### config.mk
export PLATFORM = ihp-sg13g2
export DESIGN_NAME = div_seq_ctrl
export DESIGN_NICKNAME = d
export VERILOG_FILES = /design/src/rtl/div_seq_ctrl.sv
export SDC_FILE = /design/constraint.sdc
export NUM_CORES = 1
export LEC_CHECK = 0
export BUFFER_PORTS_ARGS = -buffer_cell sg13g2_buf_2
export CORE_MARGIN = 24
export CORE_UTILIZATION = 30
export CTS_BUF_LIST = sg13g2_buf_4 sg13g2_buf_8
export DETAILED_ROUTE_END_ITERATION = 8
export MAX_ROUTING_LAYER = Metal4
export SLEW_MARGIN = 20
export SYNTH_ARGS = -nofsm -noshare
export SYNTH_HDL_FRONTEND = slang
export SYNTH_SLANG_ARGS = --single-unit
### constraint.sdc
create_clock -name clk -period 1.9 [get_ports clk]
set_input_delay 0.095 -clock clk [delete_from_list [all_inputs] [get_ports clk]]
set_output_delay 0.095 -clock clk [all_outputs]
set_load 0.01 [all_outputs]
### src/rtl/div_seq_ctrl.sv
// Sequencer around a combinational divider: registers operands, holds magnitudes for
// DIV_LATENCY cycles, applies RISC-V sign/special-case rules. Option: DIV_SEQ_CTRL_FAST_PATH_EN.
module div_seq_ctrl #(
  parameter int DIV_LATENCY = 4
) (
  input  logic        clk,
  input  logic        rst,
  input  logic        start,
  input  logic [2:0]  funct3,
  input  logic [31:0] rs1,
  input  logic [31:0] rs2,
  output logic        busy,
  output logic        done,
  output logic [31:0] result,
  output logic [31:0] dv_in1,
  output logic [31:0] dv_in2,
  output logic        dv_en,
  input  logic [31:0] dv_low,
  input  logic [31:0] dv_high
);

  typedef enum logic [1:0] {IDLE, WAIT, DONE} state_t;

  state_t      state_reg, state_next;
  logic [3:0]  cnt_reg, cnt_next;
  logic [31:0] dv_in1_reg, dv_in1_next;
  logic [31:0] dv_in2_reg, dv_in2_next;
  logic [31:0] result_reg, result_next;
  logic [31:0] spec_res_reg, spec_res_next;
  logic        special_reg, special_next;
  logic        is_rem_reg, is_rem_next;
  logic        q_neg_reg, q_neg_next;
  logic        r_neg_reg, r_neg_next;

  // Request decode; anything outside the valid DIV/REM codes falls back to DIVU.
  logic        in_signed, in_rem, in_neg_a, in_neg_b, in_div0, in_ovf;
  logic [31:0] in_spec_res;
  assign in_signed   = (funct3 == 3'b100) || (funct3 == 3'b110);
  assign in_rem      = funct3[2] & funct3[1];
  assign in_neg_a    = in_signed & rs1[31];
  assign in_neg_b    = in_signed & rs2[31];
  assign in_div0     = (rs2 == 32'd0);
  assign in_ovf      = in_signed && (rs1 == 32'h8000_0000) && (rs2 == 32'hFFFF_FFFF);
  assign in_spec_res = in_div0 ? (in_rem ? rs1 : 32'hFFFF_FFFF)
                               : (in_rem ? 32'd0 : 32'h8000_0000);

  logic [31:0] q_val, r_val;
  assign q_val = q_neg_reg ? -dv_low  : dv_low;
  assign r_val = r_neg_reg ? -dv_high : dv_high;

  always_ff @(posedge clk) begin
    if (rst) begin
      state_reg    <= IDLE;
      cnt_reg      <= 4'd0;
      dv_in1_reg   <= 32'd0;
      dv_in2_reg   <= 32'd0;
      result_reg   <= 32'd0;
      spec_res_reg <= 32'd0;
      special_reg  <= 1'b0;
      is_rem_reg   <= 1'b0;
      q_neg_reg    <= 1'b0;
      r_neg_reg    <= 1'b0;
    end else begin
      state_reg    <= state_next;
      cnt_reg      <= cnt_next;
      dv_in1_reg   <= dv_in1_next;
      dv_in2_reg   <= dv_in2_next;
      result_reg   <= result_next;
      spec_res_reg <= spec_res_next;
      special_reg  <= special_next;
      is_rem_reg   <= is_rem_next;
      q_neg_reg    <= q_neg_next;
      r_neg_reg    <= r_neg_next;
    end
  end

  always_comb begin
    logic accept;
    accept        = 1'b0;
    state_next    = state_reg;
    cnt_next      = cnt_reg;
    dv_in1_next   = dv_in1_reg;
    dv_in2_next   = dv_in2_reg;
    result_next   = result_reg;
    spec_res_next = spec_res_reg;
    special_next  = special_reg;
    is_rem_next   = is_rem_reg;
    q_neg_next    = q_neg_reg;
    r_neg_next    = r_neg_reg;

    case (state_reg)
      IDLE: accept = start;
      WAIT: begin
        if (cnt_reg == 4'd0) begin
          state_next  = DONE;
          // Special cases ignore whatever the divider produced.
          result_next = special_reg ? spec_res_reg : (is_rem_reg ? r_val : q_val);
        end else begin
          cnt_next = cnt_reg - 4'd1;
        end
      end
      DONE: begin
        accept = start;
        if (!start) state_next = IDLE;
      end
      default: state_next = IDLE;
    endcase

    if (accept) begin
      dv_in1_next   = in_neg_a ? -rs1 : rs1;
      dv_in2_next   = in_neg_b ? -rs2 : rs2;
      is_rem_next   = in_rem;
      q_neg_next    = in_neg_a ^ in_neg_b;
      r_neg_next    = in_neg_a;
      special_next  = in_div0 | in_ovf;
      spec_res_next = in_spec_res;
      cnt_next      = 4'(DIV_LATENCY - 1);
`ifdef DIV_SEQ_CTRL_FAST_PATH_EN
      if (in_div0 | in_ovf) begin
        state_next  = DONE;
        result_next = in_spec_res;
      end else begin
        state_next  = WAIT;
      end
`else
      state_next    = WAIT;
`endif
    end
  end

  assign busy   = (state_reg == WAIT);
  assign dv_en  = (state_reg == WAIT);
  assign done   = (state_reg == DONE);
  assign result = result_reg;
  assign dv_in1 = dv_in1_reg;
  assign dv_in2 = dv_in2_reg;

endmodule

# Word level (Yosys, flattened, before mapping)
# Index checks and enable logic that the tools add are counted.
classes:
  add_sub_neg: 5
  multipliers: 0
  n_div: 0
  order_cmp: 0
  n_eq_ne: 12
  shift: 0
  mux: 17
  n_bitwise: 7
  reduce_logical: 14
ops:
  columns: ["op", "n"]
  rows:
  - ["32-bit 2-to-1 mux", 9]
  - ["32-bit negation", 4]
  - ["32-bit equality test (second input constant)", 2]
  - ["32-bit zero test", 1]
  - ["2-bit 2-to-1 mux", 5]
  - ["3-bit equality test (second input constant)", 2]
  - ["2-bit case mux with 3 select lines", 1]
  - ["2-bit AND reduction", 3]
  - ["3-bit AND reduction", 2]
  - ["4-bit zero test", 1]
  - ["2-bit by 1-bit != test with 1-bit output (second input constant)", 2]
  - ["2-bit != test (second input constant)", 2]
  - ["2-bit OR reduction", 2]
  - ["4-bit by 1-bit subtractor with 4-bit output (second input constant)", 1]
  - ["1-bit AND", 3]
  - ["3-bit by 1-bit != test with 1-bit output (second input constant)", 1]
  - ["3-bit by 2-bit != test with 1-bit output (second input constant)", 1]
  - ["2-bit by 1-bit equality test with 1-bit output (second input constant)", 1]
  - ["2-bit equality test (second input constant)", 1]
  - ["1-bit logical AND", 2]
  - ["2-bit zero test", 1]
  - ["1-bit 2-to-1 mux", 2]
  - ["1-bit NOT", 2]
  - ["2-bit nonzero test", 1]
  - ["other kinds (3)", 3]
word_totals:
  ff_bits: 138
  latchBits: 0
  mem_bits_rw: 0
  rom_bits: 0
  in_bits: 134
  word_cells: 67
  mem_count: 0

# Longest topological paths before layout
# Gate-level depths: netlist of the first run.
logic_depth:
  word_depth: 5
  mapped_depth: 9

# Worst setup path after synthesis of the first run
# No wires, ideal clock.
synth_timing:
  kind: "input-to-reg"
  start: "input rs1[0]"
  end: "register dv_in1_reg[28], in the netlist dv_in1[28]"
  setup_time_ns: 0.128
  arrival_time_ns: 1.288
  required_ns: 1.772
  path_slack_ns: 0.484
  path_stages: 9
  n_path_buf: 3
  cell_sequence: "buf_1 -> or4_1 -> buf_2 -> nor4_2 -> and4_1 -> buf_2 -> a21oi_1 -> xnor2_1 -> o21ai_1"
synth_via:
  elab_chain_len: 2
synth_rtl:
  columns: ["element", "line", "source"]
  rows:
  - ["start: declaration", "10", "input logic [31:0] rs1,"]
  - ["32-bit negation", "110", "dv_in1_next = in_neg_a ? -rs1 : rs1;"]
  - ["32-bit 2-to-1 mux", "110", null]
  - ["end signal: assignment", "66", "dv_in1_reg <= dv_in1_next;"]
  - ["end: declaration", "26", "logic [31:0] dv_in1_reg, dv_in1_next;"]
# Every way passes these cells.
# A chain may end at the register's enable or synchronous reset.

# Worst setup path after layout of the first run
layout_timing:
  start: "input rs1[0]"
  end: "register dv_in1_reg[21], in the netlist dv_in1[21]"
# Same word-level chain as after synthesis.

==> flow_summary.json, run 1 <==
{
  "outcome": "finished with violations",
  "violations": "max-fanout violations",
  "fin_crit_sh_pct": 91.4,
  "dieWidth_microns": 282,
  "cts_buffers": 49,
  "cts-root-buf": "buf_8",
  "synthesis.area_sq_um": 16500,
  "power_density_nw_per_um2": 388,
  "reg2reg_slack_ps": 350,
  "yosysWarnings": 1,
  "wirelength_microns": 48600,
  "drcViolationCount": 0,
  "synth_cells": 1152,
  "metal3WireLength_microns": 23200,
  "p_leak_uw": 2.16,
  "start_kind": "primary input",
  "fin_crit_ps": 1740,
  "first_global_vias": 9814,
  "drv_fanout": 1,
  "finalHoldViolations": 0,
  "grt_first_pass_wirelength_microns": 71600,
  "rsz0062_at_grt": "false",
  "grt_use_total_pct": 10.9,
  "n_fill_cell": 3505,
  "yosysSeqAreaShare_pct": 41.0,
  "drv_slew": 0,
  "ys_ff_latch": 138,
  "cts_tree": "done",
  "clk_pin_slew_ps": 30,
  "syn_to_final_growth_pct": 26.4,
  "avgSynthCellArea_sq_um": 14.3,
  "cts.sinks": 138,
  "drv_cap": 0,
  "required_ps": 2070,
  "antenna_found_initial": 0,
  "endpoint_kind": "register",
  "vias_per_cell": 5.87,
  "clock_latency_ps": 300,
  "core-area_sq_um": 54000,
  "n_antenna_cell": 0,
  "dr_wl_metal4_microns": 1480,
  "ant_nets": 0,
  "skew_ps": 6.22,
  "slew_headroom_pct": 84.0,
  "synth_top_flop_cell": "dfrbpq_1",
  "critPathKind": "primary input to register",
  "cts_resized": 0,
  "ir_drop_mv": 8.41,
  "hpwl_microns": 40600,
  "nets": 1721,
  "fin_setup_tns_ps": 0,
  "synthDistinctLibCells": 33,
  "grt_max_degree": 17,
  "yosysTopAreaCell": "dfrbpq_1",
  "placed_area_sq_um": 19600,
  "arrival_ps": 1910,
  "num_rows": 61,
  "die-area_sq_um": 79800,
  "finalSetupViolations": 0,
  "clock_path_buffers": 3,
  "cp_max_fo": 7,
  "die_h_microns": 282,
  "drive_above_1_share_pct": 18.9,
  "synth_top_area_share_pct": 41.0,
  "max_freq_mhz": 576,
  "htree_num_levels": 5,
  "synthTopCellsByArea": "dfrbpq_1 (41%), o21ai_1 (9.0%), nor2_1 (5.8%), xnor2_1 (5.5%), nand2_1 (5.3%)",
  "drtIter0Drc": 537,
  "gp_congestion": 0.706,
  "first_pass_iters": 5,
  "wl_per_cell_microns": 30.4,
  "ios": 233,
  "design_area_sq_um": 20800,
  "wl_metal2_microns": 23900,
  "vias": 9360,
  "initial_utilization_pct": 30.5,
  "min_path_type": "primary input to register",
  "tapCellCount": 0,
  "worstMarginPinSlew_ps": 401,
  "io_buffers": 232,
  "overflow": 0
}
[power breakdown]
group          internal (uW)  total, uW  switching [uW]
registers               4140       4200            58.1
clock network           1900       2960            1060
logic                    360        926             566
[metal layers]
metal | share of wire, % | GRT usage (%) | up-vias
Metal1 | - | - | 4844
Metal2 | 49 | 18.2 | 4315
Metal3 | 48 | 13.6 | 201
Metal4 | 3.0 | 0.128 | 0
Metal5 | 0 | - | -
[final timing paths]
kind,start,to,cells past startpoint
max,rs1[0],dv_in1[21]$_SDFFE_PP0P_,9
min,dv_low[27],result[27]$_SDFFE_PP0P_,3
max reg2reg,cnt_reg[1]$_SDFFE_PP0P_,result[0]$_SDFFE_PP0P_,7
min reg2reg,cnt_reg[3]$_SDFFE_PP0P_,cnt_reg[3]$_SDFFE_PP0P_,2
[cells in the final DEF (no fill, tap or decap)]
master / n
and4_1: 3
a21o_1: 5
nor4_1: 21
or2_1: 15
and2_1: 19
nor3_2: 2
buf_2: 237
or4_1: 17
a221oi_1: 14
nand3_1: 32
buf_4: 2
and3_1: 5
nor3_1: 60
buf_1: 104
nand2_2: 3
or3_1: 9
a22oi_1: 9
nand3b_1: 4
xnor2_1: 62
nand4_1: 24
mux2_1: 15
nor2_1: 132
xor2_1: 36
inv_1: 34
nand2b_1: 16
dfrbpq_1: 138
and3_2: 1
nand2_1: 120
nor4_2: 7
tiehi: 138
dlygate4sd3_1: 1
o21ai_1: 164
a21oi_1: 87
buf_8: 49
nor2b_1: 10
[synthesized netlist by cell type (all sizes together) (10+ instances only)]
cell / n
inv: 24
nand4: 24
dfrbpq: 138
nor3: 62
nand3: 32
nand2b: 16
or4: 17
xnor2: 62
mux2: 15
nor2: 132
or2: 15
and2: 19
buf: 97
o21ai: 164
nand2: 123
a221oi: 14
nor4: 28
a21oi: 87
nor2b: 10
xor2: 36
[timing repair]
item	4_1_cts	5_1_grt
hold buffers	1	0
hold endpoints to repair	1	0
setup buffers	0	0
[critical path, stage by stage]
cell and delay [ps]:
dlygate4sd3_1 380, buf_2 120, or4_1 300, nor4_2 260
buf_1 240, nand2_2 150, o21ai_1 140, xor2_1 140
a21oi_1 80
[through the flow]
stage               utilization [%]  setup slack (ps)  std cells  hold WS [ps]  power [uW]
finish                         38.6               163       1595          31.5        8090
global route                   38.6              49.7       1595          7.00        8370
CTS                            38.6               152       1595          8.38        8110
detailed placement             36.3               205       1535           275        5150
global placement               36.3               233       1535           272        5140
floorplan                         -               484       1289           217        4690
[layout make-up]
class                      instances  area [sq um]  area share (%)
multi-input combinational        892          8780            42.2
sequential                       138          6760            32.4
timing repair buffer             344          2950            14.2
clock buffer                      49          1160            5.55
tie                              138          1000            4.81
inverter                          24           131           0.627
clock inverter                    10          54.4           0.261
[cell families after synthesis]
| logic type | Yosys count | share of synthesized area, % |
|---|---|---|
| buf+inv | 121 | 5.70 |
| xor+xnor | 98 | 8.63 |
| simple gates | 500 | 27.0 |
| flops | 138 | 41.0 |
| mux | 15 | 1.65 |
| other cells | 1 | 0.0440 |
| compound gates | 279 | 16.0 |
Note: power is estimated with default switching activity, not from simulation.
==> run 2: changes to the inputs <==
--- a/config.mk
+++ b/config.mk
@@ -6,11 +6,11 @@
 export NUM_CORES = 1
 export LEC_CHECK = 0
 export BUFFER_PORTS_ARGS = -buffer_cell sg13g2_buf_2
-export CORE_MARGIN = 24
 export CORE_UTILIZATION = 30
 export CTS_BUF_LIST = sg13g2_buf_4 sg13g2_buf_8
 export DETAILED_ROUTE_END_ITERATION = 8
 export MAX_ROUTING_LAYER = Metal4
+export SKIP_CTS_REPAIR_TIMING = 1
 export SLEW_MARGIN = 20
 export SYNTH_ARGS = -nofsm -noshare
 export SYNTH_HDL_FRONTEND = slang
==> constraint.sdc (replaced) <==
create_clock -name clk -period 1.5 [get_ports clk]
set_input_delay 0.075 -clock clk [delete_from_list [all_inputs] [get_ports clk]]
set_output_delay 0.075 -clock clk [all_outputs]
set_load 0.01 [all_outputs]
==> flow_summary.json, run 2 (synthesis gave the netlist of run 1 again) <==
{
  "p_leak_uw": 2.13,
  "final_core_util_pct": 39.4,
  "first_pass_iters": 5,
  "drv_slew": 0,
  "layout_commonest_cell": "buf_2",
  "vias": 9511,
  "grt_use_total_pct": 11.7,
  "clock_latency_ps": 310,
  "gp_congestion": 0.714,
  "first_global_vias": 9812,
  "dr_wl_metal4_microns": 1240,
  "initial_utilization_pct": 30.6,
  "slew_headroom_pct": 84.1,
  "grt_first_pass_wirelength_microns": 70300,
  "cts_buffers": 49,
  "metal3WireLength_microns": 23300,
  "tapCellCount": 0,
  "hpwl_microns": 39900,
  "fin_crit_ps": 1390,
  "grt_max_degree": 17,
  "crit_path_end": "result[16]$_SDFFE_PP0P_",
  "ant_nets": 0,
  "start_kind": "register",
  "syn_to_final_growth_pct": 28.8,
  "total_power_uw": 10300,
  "cp-startpoint": "cnt_reg[1]$_SDFFE_PP0P_",
  "clk_pin_slew_ps": 30,
  "drv_fanout": 1,
  "reg2regPathDepth": 7,
  "wirelength_microns": 47900,
  "outcome": "finished with violations",
  "drtIter0Drc": 478,
  "instances_no_fill": 1636,
  "whs_path_depth": 3,
  "cts.sinks": 138,
  "nets": 1762,
  "fin_setup_tns_ps": 0,
  "ios": 233,
  "skew_ps": 10.5,
  "finalHoldViolations": 0,
  "power_frac_comb_pct": 11.8,
  "power.internal_uw": 8130,
  "power_density_nw_per_um2": 483,
  "n_fill_cell": 3528,
  "dp.cells": 1570,
  "worst_hold_startpoint": "rs1[30]",
  "antenna_found_initial": 0,
  "min_path_type": "primary input to register",
  "vias_per_cell": 5.81,
  "drv_cap": 0,
  "finalSetupViolations": 0,
  "core-area_sq_um": 53900,
  "worstMarginPinSlew_ps": 400,
  "max_freq_mhz": 720,
  "sequentialPowerShare_pct": 51.9,
  "endpoint_kind": "register",
  "reg2reg_slack_ps": 110,
  "cp_max_fo": 8,
  "wl_per_cell_microns": 29.3,
  "required_ps": 1670,
  "pwr-share-clk_pct": 36.3,
  "reg2reg_from": "cnt_reg[1]$_SDFFE_PP0P_",
  "clock_path_buffers": 3,
  "dieWidth_microns": 269,
  "n_antenna_cell": 0,
  "die-area_sq_um": 72600,
  "htree_num_levels": 5,
  "rsz0062_at_grt": "false",
  "violations": "max-fanout violations",
  "fin_crit_sh_pct": 92.5,
  "final_cell_mix": "buf_2 (242), o21ai_1 (164), dfrbpq_1 (138), tiehi (138), nor2_1 (132)",
  "drcViolationCount": 0,
  "p_sw_share_pct": 20.7,
  "ir_drop_mv": 16.2,
  "cts_tree": "done",
  "critPathKind": "register to register",
  "die_h_microns": 269,
  "drive_above_1_share_pct": 19.0,
  "wl_metal2_microns": 23400,
  "cts-root-buf": "buf_8",
  "overflow": 0,
  "r2r_end": "result[16]$_SDFFE_PP0P_",
  "p_switching_uw": 2120,
  "arrival_ps": 1560,
  "io_buffers": 232,
  "num_rows": 61
}
-- run 2: changes by cell type in the layout (fill, tap and decap cells not counted), sizes merged --
| cell | delta |
|---|---|
| dlygate4sd3 | +6 |
| buf | +35 |
-- run 2: metrics by stage --
step	setup WS [ps]	area, sq um	hold slack, ps
floorplan	104	17500	197
global placement	-27.1	19900	270
detailed placement	-8.23	19900	275
CTS	88.0	21100	-16.1
global route	3.20	21200	0.0831
finish	112	21200	14.3
-- run 2: final cells by class --
class / instances / area (sq um) / area share (%)
tie cells: 138 / 1000 / 4.72
clock buffers: 49 / 1160 / 5.44
flip-flops and latches: 138 / 6760 / 31.8
inverters: 24 / 132 / 0.624
repair buffers: 385 / 3350 / 15.8
clock inverters: 10 / 54.4 / 0.256
multi-input cells: 892 / 8780 / 41.4
-- run 2: worst max-delay path, cell delays in order, from the launching register on --
cell and delay (ps):
dfrbpq_1 190, or4_1 220, nor2_1 90, buf_2 170
buf_1 210, buf_1 210, o21ai_1 90, a21oi_1 90
-- run 2: power groups by stage --
stage	Sequential (uW)	Combinational, uW	Clock [uW]
6_report	5320	1210	3720
5_1_grt	5340	1330	3960
4_1_cts	5320	1190	3750
3_5_place_dp	5360	1180	0
3_3_place_gp	5360	1170	0
2_1_floorplan	5380	568	0
-- run 2: worst min path at each step --
stage,end
after detailed placement,dv_in1[30]$_SDFFE_PP0P_
final,spec_res_reg[30]$_SDFFE_PP0P_
after global placement,result[26]$_SDFFE_PP0P_
after CTS,result[27]$_SDFFE_PP0P_
after global routing,spec_res_reg[17]$_SDFFE_PP0P_
after floorplan,spec_res_reg[31]$_SDFFE_PP0P_
-- run 2: layer usage --
metal,GRT usage [%],vias up,part of all wire [%]
Metal3,15.0,196,49
Metal5,-,-,0
Metal2,19.2,4398,49
Metal1,-,4917,-
Metal4,0.148,0,2.6
==> run 3: changes to the inputs <==
--- a/config.mk
+++ b/config.mk
@@ -6,6 +6,7 @@
 export NUM_CORES = 1
 export LEC_CHECK = 0
 export BUFFER_PORTS_ARGS = -buffer_cell sg13g2_buf_2
+export CORE_ASPECT_RATIO = 1.5
 export CORE_UTILIZATION = 30
 export CTS_BUF_LIST = sg13g2_buf_4 sg13g2_buf_8
 export DETAILED_ROUTE_END_ITERATION = 8
==> flow_summary.json, run 3 (synthesis gave the netlist of run 1 again) <==
{
  "cts-root-buf": "buf_8",
  "violations": "max-fanout violations",
  "dr_wl_metal4_microns": 2290,
  "metal3WireLength_microns": 20700,
  "drtIter0Drc": 642,
  "wirelength_microns": 47700,
  "rsz0062_at_grt": "false",
  "vias_per_cell": 5.90,
  "slew_headroom_pct": 82.9,
  "gp_congestion": 0.670,
  "cts_buffers": 49,
  "start_kind": "primary input",
  "n_antenna_cell": 0,
  "power_density_nw_per_um2": 475,
  "clock_path_buffers": 3,
  "cp_max_fo": 8,
  "grt_max_degree": 17,
  "first_pass_iters": 5,
  "syn_to_final_growth_pct": 30.5,
  "critPathKind": "primary input to register",
  "hpwl_microns": 39700,
  "io_buffers": 232,
  "min_path_type": "primary input to register",
  "wl_metal2_microns": 24700,
  "die-area_sq_um": 72900,
  "clk_pin_slew_ps": 30,
  "wl_per_cell_microns": 28.7,
  "drcViolationCount": 0,
  "first_global_vias": 9791,
  "skew_ps": 6.56,
  "drive_above_1_share_pct": 19.3,
  "ios": 233,
  "drv_cap": 0,
  "overflow": 0,
  "layout_commonest_cell": "buf_2",
  "finalHoldViolations": 0,
  "dieWidth_microns": 226,
  "instances_no_fill": 1659,
  "tapCellCount": 0,
  "antenna_found_initial": 0,
  "drv_fanout": 1,
  "worstMarginPinSlew_ps": 429,
  "vias": 9790,
  "initial_utilization_pct": 30.4,
  "required_ps": 1670,
  "grt_use_total_pct": 11.8,
  "max_freq_mhz": 701,
  "fin_crit_sh_pct": 95.1,
  "arrival_ps": 1600,
  "ant_nets": 0,
  "total_power_uw": 10200,
  "p_leak_uw": 2.13,
  "die_h_microns": 322,
  "core-area_sq_um": 54200,
  "fin_crit_ps": 1430,
  "clock_latency_ps": 310,
  "nets": 1785,
  "finalSetupViolations": 0,
  "num_rows": 75,
  "cts_tree": "done",
  "dp.cells": 1584,
  "final_cell_mix": "buf_2 (249), o21ai_1 (164), dfrbpq_1 (138), tiehi (138), buf_1 (135)",
  "htree_num_levels": 5,
  "endpoint_kind": "register",
  "drv_slew": 0,
  "ir_drop_mv": 7.15,
  "outcome": "finished with violations",
  "grt_first_pass_wirelength_microns": 70000,
  "cts.sinks": 138
}
[run 3: metrics by stage]
stage	util [%]	setup WS, ps	TNS, ps	cell area [sq um]	hold slack (ps)
CTS	39.2	83.5	0	21200	-22.4
finish	39.7	74.0	0	21500	13.7
global route	39.7	0.286	0	21500	0.619
detailed placement	37.0	-46.1	-77.9	20000	277
floorplan	-	104	0	17500	197
global placement	37.0	-59.9	-192	20000	270
[run 3: per-layer routing]
| layer | GRT usage (%) | share of wire, % | vias to the layer above |
|---|---|---|---|
| Metal1 | - | - | 4971 |
| Metal2 | 21.6 | 52 | 4482 |
| Metal3 | 13.0 | 43 | 337 |
| Metal4 | 0.377 | 4.8 | 0 |
| Metal5 | - | 0 | - |
[run 3: worst max-delay path, cell delays in order]
cell and delay, ps:
dlygate4sd3_1 360, buf_2 100, or4_1 220, nor3_1 190, and3_2 230, nand2_2 130, buf_1 180, o21ai_1 120
[run 3: area by class of cell]
| cell class | count | area [sq um] |
|---|---|---|
| tie | 138 | 1000 |
| clock inverter | 10 | 54.4 |
| multi-input combinational | 892 | 8790 |
| sequential | 138 | 6760 |
| inverter | 24 | 131 |
| timing repair buffer | 408 | 3630 |
| fill | 3520 | 32600 |
| clock buffer | 49 | 1160 |
[run 3: worst paths after layout]
path | start | endpoint | slack [ps] | depth (start not counted)
max reg2reg | cnt_reg[1]$_SDFFE_PP0P_ | result[30]$_SDFFE_PP0P_ | 120 | 9
min reg2reg | dv_in2[27]$_SDFFE_PP0P_ | dv_in2[27]$_SDFFE_PP0P_ | 280 | 2
min | dv_low[27] | result[27]$_SDFFE_PP0P_ | 10 | 3
max | rs2[25] | spec_res_reg[3]$_SDFFE_PP0P_ | 70 | 8
[run 3: power breakdown]
part | internal, uW | switching [uW]
logic | 499 | 716
registers | 5240 | 82.8
clock network | 2410 | 1280
